[config.mk]
export PLATFORM = ihp-sg13g2
export DESIGN_NAME = uart_tx_16x
export DESIGN_NICKNAME = d
export VERILOG_FILES = /design/src/rtl/uart_pkg.sv /design/src/rtl/uart_tx_16x.sv
export SDC_FILE = /design/constraint.sdc
export NUM_CORES = 1
export LEC_CHECK = 0
export ABC_AREA = 1
export BUFFER_PORTS_ARGS = -buffer_cell sg13g2_buf_2
export CORE_MARGIN = 20
export CORE_UTILIZATION = 50
export CTS_CLUSTER_SIZE = 5
export DETAILED_ROUTE_END_ITERATION = 12
export PLACE_DENSITY = 0.72
export SLEW_MARGIN = 20
export SYNTH_ARGS = -nofsm -noshare
export SYNTH_HDL_FRONTEND = slang
export SYNTH_SLANG_ARGS = --single-unit
export TNS_END_PERCENT = 30
[constraint.sdc]
create_clock -name clk -period 1.1 [get_ports clk]
set_input_delay 0 -clock clk [delete_from_list [all_inputs] [get_ports clk]]
set_output_delay 0 -clock clk [all_outputs]
set_load 0.005 [all_outputs]
[src/rtl/uart_pkg.sv]
// Shared UART definitions: transmitter state encoding, oversampling constants, counter sizing.
// Latency: n/a (package only).
// Backpressure: n/a (package only).
package uart_pkg;

   typedef enum logic [1:0] {
      ST_IDLE  = 2'd0,
      ST_START = 2'd1,
      ST_DATA  = 2'd2,
      ST_STOP  = 2'd3
   } tx_state_e;

   localparam int OVERSAMPLE           = 16;
   localparam int DEF_DBIT             = 8;
   localparam int DEF_SB_TICK          = 16;
   localparam int BAUD_19200_MAX_COUNT = 163;

   // Tick-counter width: wide enough for a full data bit (OVERSAMPLE-1)
   // and for the longest configured stop bit (sb_tick-1).
   function automatic int s_width(input int sb_tick);
      return (sb_tick > OVERSAMPLE) ? $clog2(sb_tick) : $clog2(OVERSAMPLE);
   endfunction

endpackage

[src/rtl/uart_tx_16x.sv]
// UART transmitter driven by a 16x oversampling tick; frames start bit, DBIT data bits LSB first, stop bit.
// Latency: tx falls one clk after tx_start is sampled in IDLE; each bit lasts 16 s_ticks (stop: SB_TICK).
// Backpressure: busy high while a frame is in flight; tx_start is ignored until busy drops.
//
// Ports:
//   clk          system clock, rising edge
//   reset        synchronous active-high reset, aborts any frame in flight
//   s_tick       one-clk 16x oversampling enable
//   tx_start     send request, sampled only in IDLE
//   din          data byte, bits [DBIT-1:0] transmitted LSB first
//   tx           registered serial line, idle high
//   busy         high whenever the FSM is not in IDLE
//   tx_done_tick one-clk pulse when the stop bit completes
module uart_tx_16x
   import uart_pkg::*;
#(
   parameter int DBIT    = DEF_DBIT,
   parameter int SB_TICK = DEF_SB_TICK
) (
   input  logic       clk,
   input  logic       reset,
   input  logic       s_tick,
   input  logic       tx_start,
   input  logic [7:0] din,
   output logic       tx,
   output logic       busy,
   output logic       tx_done_tick
);

   localparam int SW = s_width(SB_TICK);

   localparam logic [SW-1:0] S_BIT_LAST  = SW'(OVERSAMPLE - 1);
   localparam logic [SW-1:0] S_STOP_LAST = SW'(SB_TICK - 1);
   localparam logic [2:0]    N_LAST      = 3'(DBIT - 1);

   tx_state_e       state_q;
   logic [SW-1:0]   s_q;
   logic [SW-1:0]   s_d;
   logic [2:0]      n_q;
   logic [DBIT-1:0] b_q;
   logic            tx_q;
   logic            done_q;

   assign s_d = s_q + SW'(1);

   always_ff @(posedge clk) begin
      if (reset) begin
         state_q <= ST_IDLE;
         s_q     <= '0;
         n_q     <= '0;
         b_q     <= '0;
         tx_q    <= 1'b1;
         done_q  <= 1'b0;
      end else begin
         done_q <= 1'b0;
         case (state_q)
            ST_IDLE: begin
               tx_q <= 1'b1;
               // A coincident s_tick is deliberately not counted: s starts at 0.
               if (tx_start) begin
                  b_q     <= din[DBIT-1:0];
                  s_q     <= '0;
                  tx_q    <= 1'b0;
                  state_q <= ST_START;
               end
            end
            ST_START: begin
               if (s_tick) begin
                  if (s_q == S_BIT_LAST) begin
                     s_q     <= '0;
                     n_q     <= '0;
                     tx_q    <= b_q[0];
                     state_q <= ST_DATA;
                  end else begin
                     s_q <= s_d;
                  end
               end
            end
            ST_DATA: begin
               if (s_tick) begin
                  if (s_q == S_BIT_LAST) begin
                     s_q <= '0;
                     b_q <= b_q >> 1;
                     if (n_q == N_LAST) begin
                        tx_q    <= 1'b1;
                        state_q <= ST_STOP;
                     end else begin
                        // b_q[1] is the bit that lands in b_q[0] after this shift.
                        tx_q <= b_q[1];
                        n_q  <= n_q + 3'd1;
                     end
                  end else begin
                     s_q <= s_d;
                  end
               end
            end
            ST_STOP: begin
               if (s_tick) begin
                  if (s_q == S_STOP_LAST) begin
                     s_q     <= '0;
                     done_q  <= 1'b1;
                     state_q <= ST_IDLE;
                  end else begin
                     s_q <= s_d;
                  end
               end
            end
            default: begin
               state_q <= ST_IDLE;
               tx_q    <= 1'b1;
            end
         endcase
      end
   end

   assign tx           = tx_q;
   assign busy         = (state_q != ST_IDLE);
   assign tx_done_tick = done_q;

endmodule

## Word level (Yosys, flattened, before mapping)

Cells that the tools add are included.
W data, S select, Z words.

| word-level totals | value |
|---|---|
| bits in registers | 19 |
| input port bits | 12 |
| output and inout port bits | 3 |

| cells by class | value |
|---|---|
| $add $sub $neg | 2 |
| equal/unequal tests | 15 |
| muxes and demuxes | 31 |
| bitwise logic cells | 2 |
| reduce and logical (&&, ||, !) cells | 12 |

Operators with widths:

| operator | number |
|---|---|
| $mux W8 | 3 |
| $ne A2 B2 Y1 const B | 9 |
| $mux W2 | 8 |
| $pmux W8 S2 | 1 |
| $mux W3 | 5 |
| $mux W4 | 3 |
| $pmux W2 S4 | 1 |
| $pmux W4 S2 | 1 |
| $reduce_and A8 Y1 | 1 |
| $mux W1 | 7 |
| $pmux W3 S2 | 1 |
| $reduce_and A6 Y1 | 1 |
| $reduce_bool A2 Y1 | 3 |
| $reduce_or A3 Y1 | 2 |
| $reduce_and A5 Y1 | 1 |
| $add A4 B1 Y4 const B | 1 |
| $eq A2 B2 Y1 const B | 2 |
| $eq A4 B4 Y1 const B | 1 |
| $reduce_and A4 Y1 | 1 |
| $add A3 B1 Y3 const B | 1 |
| $eq A3 B3 Y1 const B | 1 |
| $pmux W1 S3 | 1 |
| $reduce_bool A3 Y1 | 1 |
| $eq A2 B1 Y1 const B | 1 |
| other kinds (4) | 5 |

## Depth between registers and ports, before layout

| logic depth | value |
|---|---|
| depth in word-level cells | 5 |
| depth in mapped cells | 8 |
| depth with buffers taken out | 8 |

## Least setup slack after synthesis

No wires, ideal clock.

| path | value |
|---|---|
| kind | flip-flop to flip-flop |
| start | register state_q[0] |
| end | register b_q[1] |
| library setup time | 0.121 ns |
| arrival | 0.753 ns |
| data required time | 0.979 ns |
| path slack | 0.226 ns |
| cell stages (with the launch flop) | 9 |
| cells stage by stage | dfrbpq_1 nor2_1 nand2_1 o21ai_1 buf_2 nand2_2 inv_4 nor2_1 nor2_1 |

| on the way | value |
|---|---|
| cells in the longest elaborated chain, start to end | 3 |

Ends and longest elaborated chain:

| element | line | text |
|---|---|---|
| start, declared | uart_tx_16x.sv:36 | `tx_state_e state_q;` |
| start signal, assigned | uart_tx_16x.sv:48 | `state_q <= ST_IDLE;` |
| start signal, assigned | uart_tx_16x.sv:64 | `state_q <= ST_START;` |
| start signal, assigned | uart_tx_16x.sv:73 | `state_q <= ST_DATA;` |
| $eq A2 B2 Y1 or $logic_not A2 Y1 (tied branches) | uart_tx_16x.sv:56 | `case (state_q)` |
| $ne A2 B2 Y1 (no line) or $reduce_bool A2 Y1 (tied branches) | n/a |  |
| $reduce_and A4 Y1 (no line) | n/a |  |
| end signal, assigned | uart_tx_16x.sv:61 | `b_q <= din[DBIT-1:0];` |
| end signal, assigned | uart_tx_16x.sv:83 | `b_q <= b_q >> 1;` |
| end, declared | uart_tx_16x.sv:40 | `logic [DBIT-1:0] b_q;` |

Several ways; a longest one is shown, not always the timed one.
A chain may end at the register's enable or synchronous reset.

## Worst setup path after layout

| path | value |
|---|---|
| start | register state_q[1] |
| end | register b_q[2] |

Same word-level chain as after synthesis.

==> summary.md <==
| Metric | Value |
|---|---|
| H-tree depth | `2` |
| Gpl congestion | `about 0.50` |
| Clk pin slew, worst setup/hold paths | `around 60 ps` |
| Post-CTS setup buffer count | `0` |
| Wire length of the first global-routing pass | `5.86 mm` |
| Leak pwr | `0.0943 uW` |
| Yosys synthesis warning count | `1` |
| Largest family of logic cells by synthesized area | `simple AND/OR/NAND/NOR gates` |
| Synth Flop Type | `dfrbpq_1` |
| Crit-path slowest cell | `dfrbpq_2` |
| DRT antenna net count | `0` |
| Global route overflow | `0` |
| Worst reg2reg path startpoint | `state_q[1]` |
| Avg Cell Area, Syn | `approximately 13 um^2` |
| Power Dens Cells | `approximately 900 nW/um^2` |
| Skew-Pair Late Insertion Delay | `roughly 200 ps` |
| Final WS setup | `between 100 and 150 ps` |
| Simple-Gate Fraction of Synth Area | `a little over a third` |
| Final setup fails | `0` |
| Global Route Usage Sum | `5.03%` |
| Diodes inserted | `0` |
| Clk sinks | `19` |
| Max cap viols | `0` |
| Die width | `between 100 and 150 um` |
| Root buf cell | `buf_2` |
| Area share of the largest cell type after synthesis | `between 40% and 50%` |
| XOR/XNOR Fraction of Synth Area | `0.723%` |
| FF-to-FF setup slack | `150 ps` |
| Clk buf depth | `2` |
| Worst path top cell family by delay | `simple AND/OR/NAND/NOR gates` |
| Max-fanout violation count | `0` |
| Die ar. | `around 11000 um^2` |
| Total CTS buffers | `5` |
| Area Growth Syn to Fin | `18.0%` |
| TAP cells | `0` |
| RSZ-0062 raised after global routing | `no` |
| Mapped Cells | `150` |
| DR WL/cell | `17.7 um` |
| Synth top area cells | `dfrbpq_1 (46%), nand2_1 (9.8%), nor2_1 (8.7%)` |
| Critical Path Sink Type | `flip-flop` |
| Critical Path AT | `approximately 1000 ps` |
| Synth Register Bits | `19` |
| Max Slew Vio Count | `0` |
| CP Launch Type | `flip-flop` |
| Register area share after synthesis | `46.3%` |
| # DRC | `0` |
| Ports | `15` |
| HPWL Detailed | `approximately 2.7 mm` |
| Compound-gate portion of the synthesized area | `approximately a tenth` |
| CTS tree | `built` |
| # fillers | `about 230` |
| Initial DRC count | `65` |
| Layout cell share with drive strength beyond 1 | `about 16%` |
| Core Region | `between 3000 and 4000 um^2` |
| Critical path's largest stage delay | `220 ps` |
| DRT Pass-1 Iters | `4` |
| Initial Util | `between 50% and 60%` |
| Number of global-route vias before repair | `about 1000` |
| Fin Hold WS | `58.3 ps` |
| Slew headroom | `about nine tenths` |
| Slew @ Worst Pin | `227 ps` |
| Clock Skew | `between 9 and 10 ps` |
| Initial antenna violation count | `0` |
| Multiplexer share of the synthesized area | `0%` |
| Outcome | `completed` |
| Maximum VDD drop | `about 7500 uV` |
| WHS Endpoint | `state_q[1]` |
| Number of nets in the layout | `between 200 and 250` |
| Final Util | `about 62%` |
| Post-synth cell types | `21` |
| Worst path required time | `around 1200 ps` |
| Largest net degree at the start of global routing | `9` |
| Hold wc startpoint | `reset` |
| Metal2 Wirelength | `1.91 mm` |
| Post-Place Worst Slack | `just over 80 ps` |
| Commonest cells in the netlist | `nand2_1 (27), nor2_1 (24), dfrbpq_1 (19)` |
| DR vias | `about 1000` |
| Min cycle time layout | `about 950 ps` |
| WP buf/inv | `1` |
| Worst Hold Class | `input port to flip-flop` |
| Site Rows | `16` |
| Most common cell in the netlist | `nand2_1` |
| Port-buffer cells | `14` |
| Routed WL | `3.39 mm` |
| Final hold violation count | `0` |
| Reg2Reg Depth | `7` |
| R2R Path End | `b_q[2]` |
| Metal4 routed WL | `about 100 um` |
| Final Total Pwr | `2140 uW` |
| WS Path Type | `flip-flop to flip-flop` |
| DR vias/cell | `5.35` |
| Hold path cells | `4` |
| Period utilisation layout | `86.7%` |
| Crit-path cells | `nor2_1 > nand2_1 > o21ai_1 > buf_2 > nand3_1 > nand2_1 > nor2_1` |
| Metal3 wire len | `~1.4 mm` |
| Maximum clock rate | `1050 MHz` |
| TNS Setup | `0 ps` |
| Netlist Area Pre-Place | `about 2000 um^2` |
| Leading area contributor after synthesis | `dfrbpq_1` |
| Die Ht | `a little over 100 um` |
| Crit-path max FO | `7` |
power by group:
| part | total (uW) | switching [uW] | internal (uW) |
|---|---|---|---|
| clock | 240 | 147 | 93.0 |
| sequential | 1210 | 72.6 | 1130 |
| combinational | 689 | 402 | 287 |
layer usage:
metal,vias up,track usage [%],part of all wire [%]
Metal1,570,-,-
Metal2,436,14.2,56
Metal3,22,6.96,41
Metal4,0,0,2.9
Metal5,-,0,0
cells in the final DEF, fill, tap and decap left out:
master / count
xor2_1: 1
nor2_1: 23
nand2_2: 3
nor2_2: 2
buf_2: 20
nor3_1: 5
dfrbpq_1: 17
o21ai_1: 5
nand4_1: 1
and2_1: 1
a21oi_1: 16
buf_1: 5
inv_1: 12
dlygate4sd3_1: 2
nor2b_1: 12
dfrbpq_2: 2
nor2b_2: 1
nand2_1: 27
tiehi: 19
nor4_1: 1
a22oi_1: 2
inv_4: 2
nand3_1: 13
logic make-up (layout without fill, tap and decap cells):
logic type             after synthesis  after routing
AO/OA/AOI/OAI                       23             23
XOR/XNOR                             1              1
buffers and inverters               17             41
AND/OR/NAND/NOR                     89             89
flip-flops                          19             19
other                                1             19
metrics by stage:
stage | std cells | area [um^2]
final | 192 | 2370
after global routing | 192 | 2370
after global placement | 184 | 2280
after CTS | 192 | 2360
after detailed placement | 184 | 2280
after floorplan | 168 | 2140
sequential cells by signal (all words and copies together) (netlist names):
signal        flops
s_q               4
b_q               8
n_q               3
tx                1
tx_done_tick      1
state_q           2
worst max path at each step:
stage / end / startpoint / slack (ps) / cells past startpoint
floorplan: b_q[1] / state_q[0] / 230 / 8
global placement: b_q[2] / state_q[0] / 100 / 7
detailed placement: b_q[2] / state_q[0] / 80 / 7
CTS: b_q[2] / state_q[0] / 60 / 7
global route: b_q[2] / state_q[1] / 10 / 7
finish: b_q[2] / state_q[1] / 150 / 7
worst register-to-register path: stages (launching register included):
cell	delay, ps
dfrbpq_2	220
nor2_1	140
nand2_1	80
o21ai_1	70
buf_2	150
nand3_1	90
nand2_1	50
nor2_1	40
layout make-up:
class	instances	area, um^2	area share [%]
clock buffers	5	45.4	1.91
inverters	13	81.6	3.45
tie cells	19	138	5.82
flip-flops and latches	19	934	39.4
repair buffers	22	205	8.65
clock inverters	1	5.44	0.230
multi-input cells	113	960	40.5
timing repair:
item                                    4_1_cts  5_1_grt
resized for setup                             0        4
hold buffers                                  2        0
endpoints found under the setup margin        0       10
hold endpoints to repair                      2        0
No activity file was read; power rests on OpenSTA's default activity.
